File: config.mk
export PLATFORM = asap7
export DESIGN_NAME = canvas_restorer
export DESIGN_NICKNAME = d
export VERILOG_FILES = /design/src/rtl/canvas_restorer.sv
export SDC_FILE = /design/constraint.sdc
export NUM_CORES = 1
export LEC_CHECK = 0
export BUFFER_PORTS_ARGS = -buffer_cell BUFx2_ASAP7_75t_R
export CAP_MARGIN = 15
export CORE_AREA = 3 3 12.1 13.2
export CORNER = BC
export DETAILED_ROUTE_END_ITERATION = 12
export DIE_AREA = 0 0 15.1 16.2
export HOLD_SLACK_MARGIN = 8.0
export PLACE_DENSITY_LB_ADDON = 0.3
export SLEW_MARGIN = 20
export SYNTH_ARGS = -nofsm -noshare
export SYNTH_HDL_FRONTEND = slang
export SYNTH_SLANG_ARGS = --single-unit
File: constraint.sdc
# times in ps, capacitances in fF
create_clock -name iClk -period 774 [get_ports iClk]
set_clock_uncertainty 10 [all_clocks]
set_input_delay 38.7 -clock iClk [delete_from_list [all_inputs] [get_ports iClk]]
set_output_delay 38.7 -clock iClk [all_outputs]
set_load 2 [all_outputs]
File: src/rtl/canvas_restorer.sv
// Replays a saved cell canvas from memory onto the VGA plot bus.
// Each stored cell colour is expanded into a CELL_DIMENSION x CELL_DIMENSION block of pixels.
module canvas_restorer #(
  parameter int SCREEN_WIDTH   = 160,
  parameter int SCREEN_HEIGHT  = 120,
  parameter int CELL_DIMENSION = 5,
  parameter int SLOT_STRIDE    = 1024
) (
  input  logic                             iClk,
  input  logic                             iReset,
  input  logic                             iStart,
  input  logic                             iSlotSel,
  input  logic [2:0]                       iQ,
  output logic [14:0]                      oAddress,
  output logic                             oChipSelect,
  output logic                             oWren,
  output logic [2:0]                       oColour,
  output logic [$clog2(SCREEN_WIDTH):0]    oX_pixel,
  output logic [$clog2(SCREEN_HEIGHT):0]   oY_pixel,
  output logic                             oPlot,
  output logic                             oBusy,
  output logic                             oDone
);

  localparam int CELLS_X = SCREEN_WIDTH / CELL_DIMENSION;
  localparam int CELLS_Y = SCREEN_HEIGHT / CELL_DIMENSION;
  localparam int XW      = $clog2(SCREEN_WIDTH) + 1;
  localparam int YW      = $clog2(SCREEN_HEIGHT) + 1;
  localparam int CXW     = $clog2(CELLS_X);
  localparam int CYW     = $clog2(CELLS_Y);
  localparam int PW      = $clog2(CELL_DIMENSION);
  localparam int AW      = 15;

  typedef enum logic [2:0] {
    S_IDLE, S_READ, S_WAIT, S_PLOT, S_NEXT, S_DONE
  } state_t;

  state_t          state_q;
  logic            slot_q;
  logic [CXW-1:0]  cx_q;
  logic [CYW-1:0]  cy_q;
  logic [PW-1:0]   px_q;
  logic [PW-1:0]   py_q;
  logic [2:0]      colour_q;
  logic [AW-1:0]   addr_q;
  logic            cs_q;
  logic            plot_q;
  logic            busy_q;
  logic            done_q;
  logic [XW-1:0]   x_q;
  logic [YW-1:0]   y_q;

  logic            px_last, py_last, cx_last, cy_last;
  logic [CXW-1:0]  cx_d;
  logic [CYW-1:0]  cy_d;
  logic [PW-1:0]   px_d;
  logic [PW-1:0]   py_d;
  logic [XW-1:0]   x_base;
  logic [YW-1:0]   y_base;

  function automatic logic [AW-1:0] cell_addr(input logic s, input logic [CXW-1:0] cx,
                                               input logic [CYW-1:0] cy);
    return AW'(s) * AW'(SLOT_STRIDE) + AW'(cy) * AW'(CELLS_X) + AW'(cx);
  endfunction

  assign px_last = (px_q == PW'(CELL_DIMENSION - 1));
  assign py_last = (py_q == PW'(CELL_DIMENSION - 1));
  assign cx_last = (cx_q == CXW'(CELLS_X - 1));
  assign cy_last = (cy_q == CYW'(CELLS_Y - 1));

  assign px_d = px_last ? '0 : px_q + 1'b1;
  assign py_d = px_last ? py_q + 1'b1 : py_q;
  assign cx_d = cx_last ? '0 : cx_q + 1'b1;
  assign cy_d = cx_last ? cy_q + 1'b1 : cy_q;

  assign x_base = XW'(cx_q) * XW'(CELL_DIMENSION);
  assign y_base = YW'(cy_q) * YW'(CELL_DIMENSION);

  // px/py always name the pixel currently on the plot bus, so outputs are loaded with the next pixel.
  always_ff @(posedge iClk or posedge iReset) begin
    if (iReset) begin
      state_q  <= S_IDLE;
      slot_q   <= 1'b0;
      cx_q     <= '0;
      cy_q     <= '0;
      px_q     <= '0;
      py_q     <= '0;
      colour_q <= '0;
      addr_q   <= '0;
      cs_q     <= 1'b0;
      plot_q   <= 1'b0;
      busy_q   <= 1'b0;
      done_q   <= 1'b0;
      x_q      <= '0;
      y_q      <= '0;
    end else begin
      done_q <= 1'b0;
      cs_q   <= 1'b0;
      case (state_q)
        S_IDLE: begin
          if (iStart) begin
            slot_q  <= iSlotSel;
            cx_q    <= '0;
            cy_q    <= '0;
            addr_q  <= cell_addr(iSlotSel, '0, '0);
            cs_q    <= 1'b1;
            busy_q  <= 1'b1;
            state_q <= S_READ;
          end
        end
        S_READ: state_q <= S_WAIT;
        S_WAIT: begin
          colour_q <= iQ;
          px_q     <= '0;
          py_q     <= '0;
          x_q      <= x_base;
          y_q      <= y_base;
          plot_q   <= 1'b1;
          state_q  <= S_PLOT;
        end
        S_PLOT: begin
          if (px_last && py_last) begin
            plot_q  <= 1'b0;
            state_q <= S_NEXT;
          end else begin
            px_q <= px_d;
            py_q <= py_d;
            x_q  <= x_base + XW'(px_d);
            y_q  <= y_base + YW'(py_d);
          end
        end
        S_NEXT: begin
          if (cx_last && cy_last) begin
            busy_q  <= 1'b0;
            done_q  <= 1'b1;
            state_q <= S_DONE;
          end else begin
            cx_q    <= cx_d;
            cy_q    <= cy_d;
            addr_q  <= cell_addr(slot_q, cx_d, cy_d);
            cs_q    <= 1'b1;
            state_q <= S_READ;
          end
        end
        S_DONE:  state_q <= S_IDLE;
        default: state_q <= S_IDLE;
      endcase
    end
  end

  assign oAddress    = addr_q;
  assign oChipSelect = cs_q;
  assign oWren       = 1'b0;
  assign oColour     = colour_q;
  assign oX_pixel    = x_q;
  assign oY_pixel    = y_q;
  assign oPlot       = plot_q;
  assign oBusy       = busy_q;
  assign oDone       = done_q;

endmodule

Word-level counts from Yosys, hierarchy flattened
Index checks and enable logic that the tools add are counted.
{"block": "totals", "regBits": 59, "output_inout_bits": 40, "word_cells": 82}
{"block": "classes", "addsub": 8, "n_mul": 2, "n_eq_ne": 13, "n_mux": 34, "n_reduce_logical": 11}
{"cell": "two-way mux 15 bit", "n": 2}
{"cell": "one-hot mux 15 bit (2 select lines)", "n": 1}
{"cell": "two-way mux 5 bit", "n": 5}
{"cell": "two-way mux 3 bit", "n": 7}
{"cell": "one-hot mux 5 bit (2 select lines)", "n": 2}
{"cell": "one-hot mux 9 bit (2 select lines)", "n": 1}
{"cell": "multiplier 5 x 3 -> 8 bit, second input constant", "n": 2}
{"cell": "one-hot mux 8 bit (2 select lines)", "n": 1}
{"cell": "one-hot mux 3 bit (5 select lines)", "n": 1}
{"cell": "adder 12 x 5 -> 13 bit", "n": 1}
{"cell": "adder 11 x 10 -> 12 bit", "n": 1}
{"cell": "one-hot mux 3 bit (2 select lines)", "n": 2}
{"cell": "adder 5 x 1 -> 5 bit, second input constant", "n": 2}
{"cell": "equality test 5 bit, second input constant", "n": 2}
{"cell": "inequality test 2 bit, second input constant", "n": 5}
{"cell": "adder 8 x 3 -> 9 bit", "n": 1}
{"cell": "equality test 3 bit, second input constant", "n": 3}
{"cell": "two-way mux 9 bit", "n": 1}
{"cell": "adder 8 x 3 -> 8 bit", "n": 1}
{"cell": "two-way mux 8 bit", "n": 1}
{"cell": "AND reduction 2 bit", "n": 4}
{"cell": "two-way mux 1 bit", "n": 7}
{"cell": "adder 3 x 1 -> 3 bit, second input constant", "n": 2}
{"cell": "equality test 3 x 2 -> 1 bit, second input constant", "n": 2}
{"cell": "other kinds (6)", "n": 11}

Longest topological paths before layout
Gate-level depths: netlist of the first run.
{"block": "depth", "ltp_word": 6, "depth_mapped": 10}

Worst setup path after synthesis of the first run
No wires, ideal clock.
{"block": "synth_timing", "path_kind": "flip-flop to flip-flop", "start": "reg cx_q[1]", "end": "reg x_q[6], in the netlist oX_pixel[6]", "setup_ps": 14.7, "arrival_ps": 261.5, "t_required_ps": 749.3, "path_slack_ps": 487.8, "path_stages_with_launch": 9, "path_buffers": 0, "period_less_slack_ps": 286.2, "cell_sequence": "DFFASRHQNx1 INVx1 FAx1 XNOR2x1 XNOR2x2 OR2x2 OR5x1 XOR2x2 AO21x1"}
{"block": "synth_via", "elab_chain_len": 4}
{"item": "start, declared", "line_no": "40", "text": "logic [CXW-1:0] cx_q;"}
{"item": "start signal, assigned", "line_no": "84", "text": "cx_q <= '0;"}
{"item": "start signal, assigned", "line_no": "103", "text": "cx_q <= '0;"}
{"item": "start signal, assigned", "line_no": "138", "text": "cx_q <= cx_d;"}
{"item": "multiplier 5 x 3 -> 8 bit (*)", "line_no": "76", "text": "assign x_base = XW'(cx_q) * XW'(CELL_DIMENSION);"}
{"item": "adder 8 x 3 -> 9 bit", "line_no": "128", "text": "x_q <= x_base + XW'(px_d);"}
{"item": "two-way mux 9 bit", "line_no": "122", "text": "if (px_last && py_last) begin"}
{"item": "one-hot mux 9 bit (2 select lines) (*)", "line_no": "99", "text": "case (state_q)"}
{"item": "end signal, assigned", "line_no": "116", "text": "x_q <= x_base;"}
{"item": "end signal, assigned", "line_no": "128"}
{"item": "end, declared", "line_no": "50", "text": "logic [XW-1:0] x_q;"}
Mark *: on every way between the ends. The rest lies on a longest branch, timed or not. The select of a mux whose other input is x is not followed.
A chain may end at the register's enable or synchronous reset.

Final worst setup path of the first run
{"block": "layout_timing", "start": "reg state_q[2]", "end": "reg y_q[5], in the netlist oY_pixel[5]"}
{"block": "layout_via", "elab_chain_len": 3}
{"item": "start, declared", "line_no": "38", "text": "state_t state_q;"}
{"item": "start signal, assigned", "line_no": "82", "text": "state_q <= S_IDLE;"}
{"item": "start signal, assigned", "line_no": "108", "text": "state_q <= S_READ;"}
{"item": "start signal, assigned", "line_no": "111", "text": "S_READ: state_q <= S_WAIT;"}
{"item": "equality test 3 x 2 -> 1 bit", "line_no": "99"}
{"item": "inequality test 2 bit (no line) or nonzero test 2 bit (tied branches)"}
{"item": "AND reduction 2 bit (no line)"}
{"item": "end signal, assigned", "line_no": "117", "text": "y_q <= y_base;"}
{"item": "end signal, assigned", "line_no": "129", "text": "y_q <= y_base + YW'(py_d);"}
{"item": "end, declared", "line_no": "51", "text": "logic [YW-1:0] y_q;"}
Parallel ways exist; a longest one is shown, timed or not.

==> results of run 1 <==
worst max-delay path, cell delays in order, from the launching register on:
cell and delay [ps]:
DFFASRHQNx1 73, INVx3 15, OR3x1 40, AO21x1 64
NAND2x2 56, AND4x1 32, AO221x1 15
where the power goes:
| part | total [µW] | internal [µW] | switching (µW) |
|---|---|---|---|
| Clock | 45.4 | 17.1 | 28.3 |
| Combinational | 6.64 | 1.44 | 5.18 |
| Sequential | 60.2 | 60.1 | 0.0975 |
| Total | 112 | 78.7 | 33.6 |
per-layer routing:
metal  routed length, µm  global-route usage, %  vias up
M1                     -                      -     1155
M2                   323                  9.228     1638
M3                   407                  7.952      164
M4                    93                  2.066       29
M5                    23                 0.9051        0
M6                     0                      0        0
M7                     0                      0        -
synthesized netlist by cell type (2+ instances only):
cell and count:
INVx1 45, DFFASRHQNx1 44, AO21x1 24, AND3x1 19, BUFx2 17, XNOR2x2 16
OR3x1 15, AND2x2 13, OA21x2 13, NAND2x1 12, NOR2x1 9, OAI21x1 9
XOR2x2 8, AND4x1 7, AOI21x1 7, OR2x2 7, BUFx3 6, AO221x1 5
BUFx6f 4, FAx1 4, OAI22x1 4, AO32x1 3, OA211x2 3, AOI211x1 2
NAND2x2 2, NAND3x1 2, NOR3x1 2, OA31x2 2, OR3x2 2, OR4x1 2
OR4x2 2, OR5x1 2, XNOR2x1 2
cells in the final DEF (no fill, tap or decap), drive strengths merged, types with 3 or more instances in the layout:
cell and count:
OAI22 4, AOI21 7, AO32 3, FA 4, OR4 4, OR3 17
OA211 3, OA21 13, AND3 20, TIEHI 44, NOR2 9, OR2 7
NAND2 14, DFFASRHQN 44, AO21 24, XNOR2 18, BUF 50, AND2 13
TIELO 6, XOR2 8, INV 48, OAI21 9, AO221 5, AND4 7
registers in the layout, indices dropped and copies added (netlist names), 3 cells and up:
name	count
cx_q	4
cy_q	4
oAddress	3
oColour	3
oX_pixel	8
oY_pixel	8
px_q	3
py_q	3
state_q	3
final timing paths:
kind,startpoint,slack [ps],endpoint,depth (start not counted)
max in group asynchronous,iReset,709,oY_pixel[5],3
worst max-delay path,state_q[2],448,oY_pixel[5],6
min in group iClk,iStart,11,cy_q[1],3
worst max register to register,state_q[2],448,oY_pixel[5],6
worst min-delay path,iReset,8,cx_q[2],3
worst min register to register,oPlot,28,oPlot,1
logic make-up after synthesis:
kind of cell             count (synthesis)  share of synthesized area (%)
flip-flops                              44                          37.55
buffers and inverters                   75                          10.27
XOR/XNOR                                26                          9.452
other                                    2                         0.1969
AND/OR/NAND/NOR                         98                          20.94
adder cells (fa/ha/maj)                  5                          2.133
AO/OA/AOI/OAI                           75                          19.46
through the flow:
| step | power (µW) | util (%) | cells | cell area (µm²) |
|---|---|---|---|---|
| after global routing | 115.5 | 56.71 | 468 | 50.01 |
| final | 112.3 | 56.71 | 468 | 50.01 |
| after floorplan | 67.45 | - | 373 | 46.52 |
| after global placement | 68.42 | 55.75 | 458 | 49.16 |
| after CTS | 113.0 | 56.71 | 468 | 50.01 |
| after detailed placement | 68.43 | 55.75 | 458 | 49.16 |
layout make-up:
type	instances	area (µm²)	area share (%)
Multi-Input combinational cell	204	23.09	46.18
Sequential cell	44	16.68	33.35
Timing Repair Buffer	43	3.149	6.297
Tie cell	50	2.187	4.373
Inverter	47	2.100	4.198
Tap cell	72	2.100	4.198
Clock buffer	7	0.6124	1.224
Clock inverter	1	0.08748	0.1749
repair_timing:
item / 4_1_cts / 5_1_grt
gates resized for setup: 0 / 0
endpoints found under the hold margin: 3 / 0
hold buffers: 2 / 0
==> run metrics, run 1 <==
Overflow after GRT=0; gpl congestion=around 0.53; Max Buffers Root-to-Sink=2; Seq/Total Area, Yosys=approximately 38%; CP Max Fanout=21; Slew @ Worst Pin=119.2 ps; root buf cell=BUFx2; power per cell area=2245 nW/µm²; Max IR drop VDD=about 0.91 mV; dpl ws=455.7 ps; slew margin rel.=62.75%; dpl hpwl=663.7 µm; pin count of the biggest net entering global routing=45; clk sinks=44; ANT nets after route=0; top cells by area, synth=DFFASRHQNx1 38%, XNOR2x2 5.8%, AO21x1 4.7%; Main synth FF type=DFFASRHQNx1; effective utilization at floorplan=between 50% and 60%; global-route wire length before repair=around 1300 µm; row cnt=36; Ys Warns=1; Required @ worst endpoint=792 ps; # fillers=492; die area=between 200 and 250 µm²; Yosys top cell area share=37.55%; WP data arrival=344 ps; Yosys cell types=between 40 and 50; via count=2,986; total core area=88.18 µm²; Syn Area/Cell=0.1367 µm²; # diodes=0; fraction of registers with async set or reset after synthesis=100.0%; Iter 0 DRT Violations=between 100 and 150; Die Wd=between 15 and 20 µm; setup_tns=0 ps; Final Max Tran Viols=0; Setup Viol. Count Final=0; final cycle utilization of the critical path=42.15%; vias in the first global route=2,648; fmax=3065 MHz; # IOs=47; Port Buffers=40; Crit Path Class=register to register; post-DR wirelength/cell=1.810 µm; worst skew pair latency=41 ps; post-synth top area cell=DFFASRHQNx1; 1st-pass router iterations=4; Syn Inst Count=about 330; minimum clock period=326.2 ps; status=completed; Post-Route WL=847 µm; CTS tree=done; HP Class=primary input to async pin; Total GRT Usage=under 10%; Synth Register Bits=44; area delta synth->final=12.57%; Crit. End Element=register; Reg clk slew, reported paths=30 ps; setup bufs post-CTS=0; mapped cell area=44.43 µm²; H-tree levels=2; worst setup margin=447.8 ps; Die Ht=16.20 µm; share of cells above drive strength 1=around a third; Final Hold Fails=0; fin nets=406; minimum hold slack=7.542 ps; Max Cap Viol=0; via density per instance=6.380; cts bufs inserted=5; crit start category=register; RSZ-0062 raised after global routing=no; Leakage=0.03021 µW; DRC viols=0
Power figures use the tool's default switching activity.
==> inputs of run 2 (changes only) <==
--- a/config.mk
+++ b/config.mk
@@ -5,12 +5,13 @@
 export SDC_FILE = /design/constraint.sdc
 export NUM_CORES = 1
 export LEC_CHECK = 0
+export ABC_AREA = 1
 export BUFFER_PORTS_ARGS = -buffer_cell BUFx2_ASAP7_75t_R
 export CAP_MARGIN = 15
-export CORE_AREA = 3 3 12.1 13.2
+export CORE_AREA = 3 3 12.2 13.3
 export CORNER = BC
 export DETAILED_ROUTE_END_ITERATION = 12
-export DIE_AREA = 0 0 15.1 16.2
+export DIE_AREA = 0 0 15.2 16.3
 export HOLD_SLACK_MARGIN = 8.0
 export PLACE_DENSITY_LB_ADDON = 0.3
 export SLEW_MARGIN = 20
==> constraint.sdc (replaced) <==
# times in ps, capacitances in fF
create_clock -name iClk -period 330 [get_ports iClk]
set_clock_uncertainty 10 [all_clocks]
set_input_delay 16.5 -clock iClk [delete_from_list [all_inputs] [get_ports iClk]]
set_output_delay 16.5 -clock iClk [all_outputs]
set_load 2 [all_outputs]
==> run 2 against run 1 <==
  * Clock power grew 150%
  * First-iteration DRC count shrank 15%
  * Count of clock-buffer cells in the layout is the same
  * Critical endpoint is now oX_pixel[6]
  * Highest routed layer unchanged
==> run metrics, run 2 <==
status=completed; Yosys top cell area share=37.07%; CP cell instances=INVx1 > FAx1 > INVx1 > AND2x2 > AND2x2 > NAND2x1 > XOR2x1 > AO21x1; CP Max Fanout=7; commonest non-fill, non-tap cells in the layout=61 x BUFx2, 58 x INVx1, 44 x DFFASRHQNx1, 44 x TIEHIx1, 29 x NOR2x1; Max Buffers Root-to-Sink=2; Reg clk slew, reported paths=30 ps; total core area=about 90 µm²; Port Buffers=40; top cells by area, synth=DFFASRHQNx1 37%, INVx1 5.6%, NOR2x1 5.6%; worst path buffer plus inverter count=2; dpl hpwl=712.7 µm; fraction of registers with async set or reset after synthesis=100.0%; post-route insts no fill=510; Synth top cells by count=58 x INVx1, 44 x DFFASRHQNx1, 29 x NOR2x1; vias in the first global route=2,854; Post-Route WL=871 µm; via density per instance=6.018; Max IR drop VDD=just over 6 mV; M4 Use GR=2.305%; worst skew pair latency=approximately 41 ps; fin nets=roughly 450; cts bufs inserted=5; HP Class=primary input to register; slew margin rel.=62.61%; placed inst area=approximately 51 µm²; mapped cell area=44.99 µm²; fmax=approximately 3700 MHz; Synth Register Bits=44; 1st-pass router iterations=4; Overflow after GRT=0; count leader, synth=INVx1; Final Hold Fails=0; power per cell area=between 20,000 and 25,000 nW/µm²; post-DR wirelength/cell=1.708 µm; CP top delay family=flip-flops; Crit. End Element=register; GRT Max-Usage Layer=M2; Iter 0 DRT Violations=90; DRC viols=0; Main synth FF type=DFFASRHQNx1; Leakage=0.02664 µW; minimum clock period=269.7 ps; commonest non-fill, non-tap cell in the layout=BUFx2; CTS tree=done; Total GRT Usage=4.369%; clk sinks=44; Syn Area/Cell=0.1316 µm²; global-route track usage on M2=roughly 9.6%; setup_tns=0 ps; ANT nets after route=0; CP max stage cell=DFFASRHQNx1; minimum hold slack=around 11 ps; area delta synth->final=16.66%; row cnt=37; Required @ worst endpoint=349 ps; Post-CTS Resized=0; GR Layer Usage M3=8.471%; die area=between 200 and 250 µm²; crit start category=register; Die Wd=15.20 µm; post-synth top area cell=DFFASRHQNx1; pin count of the biggest net entering global routing=26; global-route wire length before repair=1419 µm; final cycle utilization of the critical path=about four fifths; root buf cell=BUFx2; share of cells above drive strength 1=31.88%; effective utilization at floorplan=49.35%; Seq/Total Area, Yosys=37.07%; Crit Path Class=register to register; Syn Inst Count=342; Die Ht=roughly 16 µm; WP data arrival=about 290 ps; Ys Warns=1; Max Cap Viol=0; H-tree levels=2; RSZ-0062 raised after global routing=no; # diodes=0; via count=3,069; Yosys cell types=38; # IOs=47; Final Max Tran Viols=0; slowest stage delay, CP=64 ps; Slew @ Worst Pin=119.6 ps; Setup Viol. Count Final=0; post-route cell area=52.49 µm²; dpl cells=487; gpl congestion=0.5631
[run 2: changes by cell type in the layout (fill, tap and decap cells not counted), moves of 6 or more]
| cell | before | now |
|---|---|---|
| NOR2x1 | 9 | 29 |
| OAI21x1 | 9 | 16 |
| XOR2x2 | 8 | 15 |
| AND4x1 | 7 | 0 |
| XNOR2x2 | 16 | 4 |
| AND3x1 | 19 | 9 |
| BUFx2 | 48 | 61 |
| OR2x2 | 7 | 1 |
| NAND2x1 | 12 | 21 |
| INVx1 | 45 | 58 |
| OR3x1 | 15 | 0 |
| INVx2 | 1 | 7 |
[run 2: area by class of cell]
cell class / instances / area [µm²]
clock inverters: 1 / 0.07290
flip-flops and latches: 44 / 16.68
clock buffers: 7 / 0.6707
fillers: 502 / 38.68
tie cells: 50 / 2.187
multi-input cells: 211 / 23.52
well taps: 74 / 2.158
repair buffers: 57 / 4.184
inverters: 66 / 3.018
[run 2: kinds of logic (layout without fill, tap and decap cells)]
| logic type | after synthesis | after routing | share of synthesized area, % |
|---|---|---|---|
| AOI/OAI and AO/OA | 84 | 84 | 20.22 |
| xor gates and xnor gates | 21 | 21 | 7.550 |
| adders and majority gates | 6 | 6 | 2.398 |
| buffers and inverters | 85 | 131 | 10.47 |
| DFF | 44 | 44 | 37.07 |
| other | 2 | 50 | 0.1944 |
| and+or+nand+nor | 100 | 100 | 22.10 |
[run 2: tightest hold or removal path, delay by kind of cell]
kind	cells	cell delay [ps]
compound gates	1	13
buf+inv	4	46
[run 2: worst paths after layout]
kind,startpoint,slack (ps),cells after the start,to
setup / recovery,cx_q[1],60,8,oX_pixel[6]
hold / removal,iQ[0],11,5,oColour[0]
setup reg to reg,cx_q[1],60,8,oX_pixel[6]
hold reg to reg,oBusy,30,1,oBusy
max in group asynchronous,iReset,222,5,oX_pixel[2]
min in group asynchronous,iReset,13,4,cx_q[3]
[run 2: power by group]
| group | total (µW) | switching [µW] | internal, µW |
|---|---|---|---|
| Clock | 113 | 66.7 | 46.7 |
| Combinational | 699 | 388 | 311 |
| Sequential | 344 | 80.3 | 264 |
[run 2: routing by layer]
layer	share of wire, %	wire length [µm]
M2	39	342
M3	47	411
M4	11	94
M5	2.6	23
M6	0	0
M7	0	0
[run 2: stage by stage]
step / setup slack (ps) / power (µW) / util (%)
2_1_floorplan: 72.11 / 956.7 / -
3_3_place_gp: 67.83 / 1033 / 55.56
3_5_place_dp: 64.54 / 1040 / 55.56
4_1_cts: 60.61 / 1167 / 57.57
5_1_grt: 51.11 / 1210 / 57.57
6_report: 60.26 / 1157 / 57.57
[run 2: timing repair]
action,in CTS,in global routing
setup buffers,0,0
hold endpoints to repair,27,0
hold buffers,15,0
